[src/rtl/synth_pkg.sv]
// synth_pkg: shared opcodes, config selects, envelope state codes, command layout and reset defaults.
package synth_pkg;

   localparam int unsigned CMD_W   = 16;
   localparam int unsigned VALUE_W = 10;

   localparam int unsigned DEF_ATTACK_RATE  = 8;
   localparam int unsigned DEF_DECAY_RATE   = 4;
   localparam int unsigned DEF_SUSTAIN_LVL  = 512;
   localparam int unsigned DEF_RELEASE_RATE = 2;

   typedef enum logic [1:0] {
      OP_NOP      = 2'd0,
      OP_NOTE_ON  = 2'd1,
      OP_NOTE_OFF = 2'd2,
      OP_CONFIG   = 2'd3
   } opcode_e;

   typedef enum logic [1:0] {
      CFG_ATTACK  = 2'd0,
      CFG_DECAY   = 2'd1,
      CFG_SUSTAIN = 2'd2,
      CFG_RELEASE = 2'd3
   } cfg_sel_e;

   typedef enum logic [2:0] {
      ST_IDLE    = 3'd0,
      ST_ATTACK  = 3'd1,
      ST_DECAY   = 3'd2,
      ST_SUSTAIN = 3'd3,
      ST_RELEASE = 3'd4
   } env_state_e;

   typedef struct packed {
      opcode_e              op;
      cfg_sel_e             sel;
      logic [1:0]           rsvd;
      logic [VALUE_W-1:0]   value;
   } cmd_t;

endpackage

[src/rtl/synth_env_ctrl_if.sv]
// synth_env_ctrl_if: valid/ready command channel from the SPI register to the envelope controller.
interface synth_env_ctrl_if;
   import synth_pkg::*;

   logic [CMD_W-1:0] cmd_data;
   logic             cmd_valid;
   logic             cmd_ready;

   modport master (output cmd_data, output cmd_valid, input  cmd_ready);
   modport slave  (input  cmd_data, input  cmd_valid, output cmd_ready);

endinterface

[src/rtl/env_tick_gen.sv]
// env_tick_gen: free-running prescaler, tick_c high on the last count of every TICK_DIV cycles.
module env_tick_gen #(
   parameter int unsigned TICK_DIV = 48000
) (
   input  logic clk,
   input  logic rst_n,
   output logic tick_c
);

   localparam int unsigned   CNT_W    = $clog2(TICK_DIV);
   localparam logic [CNT_W-1:0] CNT_LAST = CNT_W'(TICK_DIV - 1);

   logic [CNT_W-1:0] cnt_q, cnt_d;

   always_comb begin
      cnt_d = cnt_q + CNT_W'(1);
      if (cnt_q == CNT_LAST) cnt_d = '0;
   end

   always_ff @(posedge clk) begin
      if (!rst_n) cnt_q <= '0;
      else        cnt_q <= cnt_d;
   end

   assign tick_c = (cnt_q == CNT_LAST);

endmodule

[src/rtl/synth_env_ctrl.sv]
// synth_env_ctrl: command decode and ADSR envelope sequencer for one synth voice.
// Build option SYNTH_ENV_LEGATO_EN: NOTE_ON on a sounding note continues from the current level.
module synth_env_ctrl
   import synth_pkg::*;
#(
   parameter int unsigned TICK_DIV = 48000,
   parameter int unsigned AMP_W    = 10
) (
   input  logic             clk,
   input  logic             rst_n,
   synth_env_ctrl_if.slave  cmd,
   output logic [AMP_W-1:0] amp_out,
   output logic             retrig,
   output logic             gate_out,
   output logic [2:0]       state_out
);

   logic             tick_c;
   logic             cmd_ready_q, cmd_ready_d;
   logic             dec_q, dec_d;
   cmd_t             cmd_q, cmd_d;
   env_state_e       state_q, state_d;
   logic [AMP_W-1:0] amp_q, amp_d;
   logic [AMP_W-1:0] peak_q, peak_d;
   logic [AMP_W-1:0] attack_q, attack_d;
   logic [AMP_W-1:0] decay_q, decay_d;
   logic [AMP_W-1:0] sustain_q, sustain_d;
   logic [AMP_W-1:0] release_q, release_d;
   logic             gate_q, gate_d;
   logic             retrig_q, retrig_d;

   logic [AMP_W-1:0] val_c, rate_val_c, target_c;
   logic [AMP_W:0]   attack_sum_c;
   logic             note_off_c, active_c, legal_c;
   logic             unused_c;

   function automatic logic [AMP_W-1:0] sat_add(input logic [AMP_W-1:0] a, input logic [AMP_W-1:0] b);
      logic [AMP_W:0] s;
      s = {1'b0, a} + {1'b0, b};
      return s[AMP_W] ? '1 : s[AMP_W-1:0];
   endfunction

   function automatic logic [AMP_W-1:0] sat_sub(input logic [AMP_W-1:0] a, input logic [AMP_W-1:0] b);
      return (a > b) ? (a - b) : '0;
   endfunction

   env_tick_gen #(.TICK_DIV(TICK_DIV)) u_tick (
      .clk    (clk),
      .rst_n  (rst_n),
      .tick_c (tick_c)
   );

   assign val_c        = AMP_W'(cmd_q.value);
   assign rate_val_c   = (val_c == '0) ? AMP_W'(1) : val_c;
   assign target_c     = (sustain_q < peak_q) ? sustain_q : peak_q;
   assign attack_sum_c = {1'b0, amp_q} + {1'b0, attack_q};
   assign active_c     = (state_q == ST_ATTACK) || (state_q == ST_DECAY) || (state_q == ST_SUSTAIN);
   assign legal_c      = active_c || (state_q == ST_IDLE) || (state_q == ST_RELEASE);
   assign unused_c     = ^cmd_q.rsvd;

   // Handshake, command decode and per-tick envelope stepping.
   always_comb begin
      cmd_ready_d = 1'b1;
      dec_d       = 1'b0;
      cmd_d       = cmd_q;
      state_d     = state_q;
      amp_d       = amp_q;
      peak_d      = peak_q;
      attack_d    = attack_q;
      decay_d     = decay_q;
      sustain_d   = sustain_q;
      release_d   = release_q;
      gate_d      = gate_q;
      retrig_d    = 1'b0;
      note_off_c  = 1'b0;

      if (cmd.cmd_valid && cmd_ready_q) begin
         cmd_d       = cmd_t'(cmd.cmd_data);
         dec_d       = 1'b1;
         cmd_ready_d = 1'b0;
      end

      if (dec_q) begin
         // A decode cycle owns the envelope; a coinciding tick step is dropped.
         unique case (cmd_q.op)
            OP_NOP: ;
            OP_NOTE_ON: begin
               peak_d = val_c;
               if (val_c == '0) begin
                  note_off_c = 1'b1;
               end else begin
                  gate_d  = 1'b1;
                  state_d = ST_ATTACK;
`ifdef SYNTH_ENV_LEGATO_EN
                  if (!active_c) retrig_d = 1'b1;
                  if (state_q == ST_IDLE) amp_d = '0;
`else
                  retrig_d = 1'b1;
                  amp_d    = '0;
`endif
               end
            end
            OP_NOTE_OFF: note_off_c = 1'b1;
            OP_CONFIG: begin
               unique case (cmd_q.sel)
                  CFG_ATTACK:  attack_d  = rate_val_c;
                  CFG_DECAY:   decay_d   = rate_val_c;
                  CFG_SUSTAIN: sustain_d = val_c;
                  CFG_RELEASE: release_d = rate_val_c;
               endcase
            end
         endcase
         if (note_off_c) begin
            gate_d = 1'b0;
            if (active_c) state_d = ST_RELEASE;
         end
      end else if (tick_c) begin
         case (state_q)
            ST_IDLE: amp_d = '0;
            ST_ATTACK: begin
               if (attack_sum_c >= {1'b0, peak_q}) begin
                  amp_d   = peak_q;
                  state_d = ST_DECAY;
               end else begin
                  amp_d = sat_add(amp_q, attack_q);
               end
            end
            ST_DECAY: begin
               // Snap once the next step would reach or pass the target.
               if (amp_q <= sat_add(target_c, decay_q)) begin
                  amp_d   = target_c;
                  state_d = ST_SUSTAIN;
               end else begin
                  amp_d = sat_sub(amp_q, decay_q);
               end
            end
            ST_SUSTAIN: ;
            ST_RELEASE: begin
               if (amp_q <= release_q) begin
                  amp_d   = '0;
                  state_d = ST_IDLE;
               end else begin
                  amp_d = sat_sub(amp_q, release_q);
               end
            end
            default: ;
         endcase
      end

      if (!legal_c) begin
         state_d = ST_IDLE;
         amp_d   = '0;
      end
   end

   always_ff @(posedge clk) begin
      if (!rst_n) begin
         cmd_ready_q <= 1'b1;
         dec_q       <= 1'b0;
         cmd_q       <= cmd_t'('0);
         state_q     <= ST_IDLE;
         amp_q       <= '0;
         peak_q      <= '0;
         attack_q    <= AMP_W'(DEF_ATTACK_RATE);
         decay_q     <= AMP_W'(DEF_DECAY_RATE);
         sustain_q   <= AMP_W'(DEF_SUSTAIN_LVL);
         release_q   <= AMP_W'(DEF_RELEASE_RATE);
         gate_q      <= 1'b0;
         retrig_q    <= 1'b0;
      end else begin
         cmd_ready_q <= cmd_ready_d;
         dec_q       <= dec_d;
         cmd_q       <= cmd_d;
         state_q     <= state_d;
         amp_q       <= amp_d;
         peak_q      <= peak_d;
         attack_q    <= attack_d;
         decay_q     <= decay_d;
         sustain_q   <= sustain_d;
         release_q   <= release_d;
         gate_q      <= gate_d;
         retrig_q    <= retrig_d;
      end
   end

   assign cmd.cmd_ready = cmd_ready_q;
   assign amp_out       = amp_q;
   assign retrig        = retrig_q;
   assign gate_out      = gate_q;
   assign state_out     = state_q;

endmodule
[src/flat_wrapper.sv]
// flat-port wrapper written by rule: the top's interface ports become plain ports
module synth_env_ctrl_flat import synth_pkg::*;
#(
   parameter int unsigned TICK_DIV = 48000,
   parameter int unsigned AMP_W    = 10
)
  (clk, rst_n, amp_out, retrig, gate_out, state_out, cmd_cmd_data, cmd_cmd_valid, cmd_cmd_ready);
  synth_env_ctrl_if cmd_i ();
  input  logic clk;
  input  logic rst_n;
  output logic [AMP_W-1:0] amp_out;
  output logic retrig;
  output logic gate_out;
  output logic [2:0] state_out;
  input wire logic [$bits(cmd_i.cmd_data)-1:0] cmd_cmd_data;
  input wire logic [$bits(cmd_i.cmd_valid)-1:0] cmd_cmd_valid;
  output wire logic [$bits(cmd_i.cmd_ready)-1:0] cmd_cmd_ready;
  assign cmd_i.cmd_data = cmd_cmd_data;
  assign cmd_i.cmd_valid = cmd_cmd_valid;
  assign cmd_cmd_ready = cmd_i.cmd_ready;
  synth_env_ctrl #(.TICK_DIV(TICK_DIV), .AMP_W(AMP_W)) u_core (.clk(clk), .rst_n(rst_n), .cmd(cmd_i), .amp_out(amp_out), .retrig(retrig), .gate_out(gate_out), .state_out(state_out));
endmodule
[config.mk]
export PLATFORM = asap7
export DESIGN_NAME = synth_env_ctrl_flat
export DESIGN_NICKNAME = d
export VERILOG_FILES = /design/src/rtl/synth_pkg.sv /design/src/rtl/synth_env_ctrl_if.sv /design/src/rtl/env_tick_gen.sv /design/src/rtl/synth_env_ctrl.sv /design/src/flat_wrapper.sv
export SDC_FILE = /design/constraint.sdc
export NUM_CORES = 1
export LEC_CHECK = 0
export BUFFER_PORTS_ARGS = -buffer_cell BUFx2_ASAP7_75t_R
export CORE_MARGIN = 1
export CORE_UTILIZATION = 50
export CORNER = BC
export DETAILED_ROUTE_END_ITERATION = 7
export PLACE_DENSITY = 0.71
export SLEW_MARGIN = 20
export SYNTH_ARGS = -nofsm -noshare
export SYNTH_HDL_FRONTEND = slang
export SYNTH_SLANG_ARGS = --single-unit
[constraint.sdc]
# times in ps, capacitances in fF
create_clock -name clk -period 576 [get_ports clk]
set_input_delay 172.8 -clock clk [delete_from_list [all_inputs] [get_ports clk]]
set_output_delay 172.8 -clock clk [all_outputs]
set_load 10 [all_outputs]
==> flow_summary.ini, run 1 <==
[detailed_routing]
drc = 0
vias_per_cell = 8.210
m2Wirelength_um = 1060
vias = 8563
routedWlPerCell_um = 2.392
antenna_left = 0
wl_m4_um = 240
wl_m3_um = 1171
drtPass1Iterations = 4
wirelength_um = 2495
drt_iter0_markers = 254

[worst_setup_path]
crit_arrival_ps = 603
reg2reg_from = u_core.sustain_q[7]$_SDFFE_PN0P_
path_cells = XOR2x1 -> OR4x1 -> OR3x2 -> AND2x4 -> AND2x2 -> NAND2x1 -> OA21x2 -> FAx1 -> AO32x1 -> OAI22x1 -> AND5x1 -> OR3x1 -> AO22x1 -> XNOR2x2 -> OR4x1 -> AO211x2 -> AO32x1 -> BUFx3 -> NOR2x2 -> OAI21x1 -> OA211x2
startpoint = u_core.sustain_q[7]$_SDFFE_PN0P_
critPathKind = reg -> reg
worstPathMaxFanout = 15
rrSetupSlack_ps = 24
endpoint_kind = flop
critPathMaxStageDelay_ps = 55
critical_path_required_ps = 627
slowest_stage = DFFHQNx1
crit_path_start_kind = flop

[floorplanning]
fp.coreArea_um2 = 222.9
initial_core_util_pct = 50.85
io_pins = 35
rows = 55
dieArea_um2 = 290.9
die_w_um = 17.06
die_h_um = 17.06

[sta]
rsz0062_at_grt = false
worst_pin_slew_ps = 217.8
fmax_ghz = 1.812
fin_crit_ps = 551.9
clock_skew_ps = 4.772
setup_viol = 0
fin_setup_tns_ps = 0
period_share_pct = 95.82
slew_violations = 0
slew_headroom_pct = 31.93
hold_viol_final = 0

[synth]
synth_common_cells = NAND2x1 (107), DFFHQNx1 (97), INVx1 (85), OA211x2 (75)
synthArstFlopShare_pct = 0
yosysWarnings = 1
synth.most_common_cell = NAND2x1
synthFlopType = DFFHQNx1
yosysUniqueCellTypes = 51
netlist_top_cells_area = DFFHQNx1 (25%), NAND2x1 (8.3%), OA211x2 (7.7%), MAJx2 (5.3%), XNOR2x2 (4.8%)
netlist.area_leader.share_pct = 24.95
syn_area_per_cell_um2 = 0.1227
seq_area_frac_synth_pct = 24.95
postSynthCellCount = 924
syn-num-nets = 952
netlist_area_um2 = 113.4
yosys.area.top_type = DFFHQNx1
ys_seq_elements = 97

[min_path]
min_from = u_core.u_tick.cnt_q[13]$_SDFF_PP0_
hold_path_class = reg -> reg

[cts]
clkTransAtPathRegs_ps = 23
cts_hold_buf = 0
htree_num_levels = 3
numCtsBuffers = 9
cts_setup_buffers = 0
cts.sinks = 97
cts_root_buffer = BUFx4
insertion_delay_ps = 52
cts_max_path_buffers = 2
cts_tree = done
ctsResizeCount = 0

[run]
drv_cap = 0

[grt]
grt_pass1_vias = 7325
grt_pass1_wl_um = 3837
grt_overflow = 0
track_usage_pct = 10.47
grt_start_max_net_pins = 76

[run_status]
status = finished, final reports clean

[final_layout]
diodes = 0
final_util_pct = 53.19
layout-drive-gt1-share_pct = 37.83
nNetsFinal = 956
synthToLayoutAreaGrowth_pct = 4.592

[place]
routabilityCongestion = 0.5943
dp_hpwl_um = 1947
io_buffers = 32

[power]
powerDensity_mw_per_mm2 = 4546
peakVddDrop_mv = 1.532
power.leakage_uw = 0.08503
==> layout make-up <==
type / count / area, um^2
Tap cell: 110 / 3.208
Inverter: 85 / 3.718
Clock buffer: 12 / 1.706
Clock inverter: 4 / 0.8748
Sequential cell: 97 / 28.29
Fill cell: 1157 / 104.4
Timing Repair Buffer: 59 / 4.695
Multi-Input combinational cell: 676 / 76.08
==> kinds of logic after synthesis <==
family	after synthesis	share of synthesized area (%)
buf+inv	151	7.936
flops	97	24.95
compound gates	239	25.21
simple gates	319	26.03
xor+xnor	63	8.926
fa+ha+maj	55	6.945
==> state kept, by name, indices dropped and copies added, names as in the netlist, 3 cells and up <==
signal,count
u_core.amp_out,10
u_core.attack_q,10
u_core.cmd_q,4
u_core.decay_q,10
u_core.peak_q,10
u_core.release_q,10
u_core.state_out,3
u_core.sustain_q,10
u_core.u_tick.cnt_q,16
u_core.val_c,10
==> power breakdown <==
part | switching [uW] | total (uW) | leakage, uW | internal [uW]
registers | 6.75 | 266 | 0.0157 | 259
clock network | 97.1 | 180 | 0.00183 | 83.2
logic | 50.8 | 93.0 | 0.0675 | 42.1
total | 155 | 539 | 0.0850 | 384
==> cell usage in the layout (no fill, tap or decap), types with 16 or more instances in the layout <==
cell,instances
OR3x1,34
MAJx2,46
AO21x1,56
DFFHQNx1,97
INVx1,85
OR2x2,24
AND3x1,49
XNOR2x2,34
BUFx3,27
OA21x2,16
AO32x1,16
NAND2x1,107
BUFx2,32
NOR2x1,23
AND2x2,25
OA211x2,75
XOR2x2,28
==> worst paths after layout <==
kind | end | cells past startpoint
min | u_core.u_tick.cnt_q[13]$_SDFF_PP0_ | 2
max reg2reg | u_core.state_out[0]$_SDFFE_PN0P_ | 21
min reg2reg | u_core.u_tick.cnt_q[13]$_SDFF_PP0_ | 2
max | u_core.state_out[0]$_SDFFE_PN0P_ | 21
==> critical path: cells and delay by family (launching register included) <==
family          cells  cell delay (ps)
simple gates        9              205
compound gates      8              193
flops               1               55
xor+xnor            2               52
buf+inv             1               26
fa+ha+maj           1               16
==> layer usage <==
metal  GRT usage, %  up-vias  share of wire [%]
M1                -     3274                  -
M2            27.06     4744                 42
M3            20.39      521                 47
M4            1.986       24                9.6
M5            1.376        0               0.92
M6                0        0                  0
M7                0        -                  0
==> through the flow <==
| stage | area, um^2 | std cells | worst slack (ps) | hold slack, ps | power [uW] |
|---|---|---|---|---|---|
| 2_1_floorplan | 113.4 | 924 | 10.26 | 43.61 | 358.4 |
| 3_3_place_gp | 116.0 | 1027 | 26.17 | 44.98 | 368.0 |
| 3_5_place_dp | 116.0 | 1027 | 22.18 | 45.29 | 368.6 |
| 4_1_cts | 118.6 | 1043 | 26.07 | 46.00 | 539.5 |
| 5_1_grt | 118.6 | 1043 | 9.427 | 47.85 | 550.4 |
| 6_report | 118.6 | 1043 | 24.05 | 45.99 | 538.9 |
Power figures use the tool's default switching activity.
==> run 2: changes to the inputs <==
--- a/config.mk
+++ b/config.mk
@@ -10,7 +10,8 @@
 export CORE_UTILIZATION = 50
 export CORNER = BC
 export DETAILED_ROUTE_END_ITERATION = 7
-export PLACE_DENSITY = 0.71
+export PLACE_DENSITY = 0.69
+export SKIP_LAST_GASP = 1
 export SLEW_MARGIN = 20
 export SYNTH_ARGS = -nofsm -noshare
 export SYNTH_HDL_FRONTEND = slang
==> constraint.sdc (replaced) <==
# times in ps, capacitances in fF
create_clock -name clk -period 580 [get_ports clk]
set_input_delay 174 -clock clk [delete_from_list [all_inputs] [get_ports clk]]
set_output_delay 174 -clock clk [all_outputs]
set_load 10 [all_outputs]
==> run 2 against run 1 <==
- clock power about the same
- wire length is 0.48% higher
- worst setup slack got worse by 8.3 ps
- via count is 1.8% lower
- total power fell by 0.51%
- maximum frequency down 2.2%
- sequential power hardly changed
- sequential share of layout area up 0.14 points
- largest cell class unchanged
==> flow_summary.ini, run 2 (synthesized netlist as in run 1, its figures left out) <==
[run_status]
status = finished, final reports clean

[cts]
clkTransAtPathRegs_ps = 24
cts_max_path_buffers = 2
htree_num_levels = 3
numCtsBuffers = 9
cts.sinks = 97
cts_root_buffer = BUFx4
cts_setup_buffers = 0
ctsResizeCount = 0
insertion_delay_ps = 52
cts_hold_buf = 0
cts_tree = done

[power]
powerDensity_mw_per_mm2 = 4549
peakVddDrop_mv = 1.956
power.switching_uw = 149.8
power_frac_comb_pct = 17.2
p_sw_share_pct = 27.93
internal-power_uw = 386.3
pwr-share-seq_pct = 49.2
power.leakage_uw = 0.08432
clock_power_share_pct = 33.6
power.total_uw = 536.2

[grt]
grt_start_max_net_pins = 75
grt_overflow = 0
grt_pass1_wl_um = 3867
track_usage_pct = 10.57
grt_pass1_vias = 7264

[sta]
fmax_ghz = 1.772
fin_setup_tns_ps = 0
slew_headroom_pct = 52.02
fin_crit_ps = 564.2
worst_pin_slew_ps = 153.5
clock_skew_ps = 4.473
rsz0062_at_grt = false
setup_viol = 0
period_share_pct = 97.28
hold_viol_final = 0
slew_violations = 0

[detailed_routing]
vias_per_cell = 8.118
routedWlPerCell_um = 2.420
wirelength_um = 2507
vias = 8410
drtPass1Iterations = 4
antenna_left = 0
drt_iter0_markers = 228
drc = 0

[worst_setup_path]
crit_arrival_ps = 615
critPathKind = reg -> reg
crit_path_start_kind = flop
critical_path_required_ps = 631
timing.rr.end = u_core.amp_out[1]$_SDFFE_PN0P_
rr_worst_depth = 20
rrSetupSlack_ps = 16
endpoint_kind = flop
reg2reg_from = u_core.sustain_q[6]$_SDFFE_PN0P_
worstPathMaxFanout = 15

[final_layout]
diodes = 0
mostFrequentLayoutCell = NAND2x1
regMostFlops = u_core.u_tick.cnt_q
layout_common_cells = NAND2x1 (107), DFFHQNx1 (97), INVx1 (85)
layout-drive-gt1-share_pct = 37.37
nNetsFinal = 951
synthToLayoutAreaGrowth_pct = 3.987
largest_reg_flops = 16

[run]
drv_cap = 0

[floorplanning]
initial_core_util_pct = 50.85
dieArea_um2 = 290.9
rows = 55
io_pins = 35
die_w_um = 17.06
die_h_um = 17.06
fp.coreArea_um2 = 222.9

[min_path]
min_from = u_core.u_tick.cnt_q[6]$_SDFF_PP0_
hold_path_class = reg -> reg
hold_end = u_core.u_tick.cnt_q[6]$_SDFF_PP0_
worstHoldPathCells = 2

[place]
dp_hpwl_um = 1954
io_buffers = 32
routabilityCongestion = 0.6070
-- run 2: cell count changes in the layout (fill, tap and decap cells not counted), sizes merged --
| cell | delta |
|---|---|
| BUF | -6 |
| CKINVDC | -1 |
-- run 2: layout make-up --
class / instances / area [um^2]
clock inverter: 3 / 0.5395
multi-input combinational: 676 / 76.08
fill: 1230 / 105.0
sequential: 97 / 28.29
inverter: 85 / 3.718
timing repair buffer: 54 / 4.257
clock buffer: 11 / 1.793
tap: 110 / 3.208
-- run 2: worst max path at each step --
stage | from | endpoint | slack, ps
2_1_floorplan | u_core.sustain_q[8]$_SDFFE_PN0P_ | u_core.state_out[0]$_SDFFE_PN0P_ | 14
3_3_place_gp | u_core.sustain_q[6]$_SDFFE_PN0P_ | u_core.amp_out[1]$_SDFFE_PN0P_ | 24
3_5_place_dp | u_core.sustain_q[6]$_SDFFE_PN0P_ | u_core.amp_out[1]$_SDFFE_PN0P_ | 22
4_1_cts | u_core.sustain_q[6]$_SDFFE_PN0P_ | u_core.amp_out[1]$_SDFFE_PN0P_ | 20
5_1_grt | u_core.sustain_q[6]$_SDFFE_PN0P_ | u_core.amp_out[1]$_SDFFE_PN0P_ | 1
6_report | u_core.sustain_q[6]$_SDFFE_PN0P_ | u_core.amp_out[1]$_SDFFE_PN0P_ | 16
-- run 2: power groups by stage --
| stage | sequential (uW) | clock [uW] | combinational (uW) |
|---|---|---|---|
| CTS | 264 | 182 | 91.7 |
| global placement | 274 | 0 | 91.3 |
| finish | 264 | 180 | 92.1 |
| global route | 264 | 188 | 95.9 |
| detailed placement | 274 | 0 | 91.6 |
| floorplan | 272 | 0 | 83.9 |
-- run 2: metal layers --
layer	share of wire, %	track usage, %	wire (um)	up-vias
M3	48	20.66	1193	475
M4	9.1	2.041	229	26
M2	42	27.12	1060	4649
M5	0.92	1.490	23	0
M1	-	-	-	3260
M7	0	0	0	-
M6	0	0	0	0
-- run 2: worst max-delay path: stages, from the launching register on --
cell and delay, ps:
DFFHQNx1 51, XOR2x2 26, OR4x1 28, OR3x2 35
AND2x4 25, AND2x2 22, NAND2x1 8, OA21x2 22
FAx1 16, AO32x1 32, OAI22x1 15, AND5x1 33
OR3x1 26, AO22x1 28, XNOR2x2 29, OR4x1 28
AO211x2 21, AO32x1 49, AND3x1 24, OR4x1 25
AND3x2 14
-- run 2: per-stage QoR --
step                area [um^2]  hold WS, ps  cells  utilization [%]  worst slack [ps]
floorplan                 113.4        43.61    924                -             14.26
global placement          115.5        44.87   1022            51.83             23.83
detailed placement        115.5        45.11   1022            51.83             22.06
CTS                       117.9        46.05   1036            52.88             19.63
global route              117.9        47.33   1036            52.88             1.009
finish                    117.9        45.86   1036            52.88             15.77
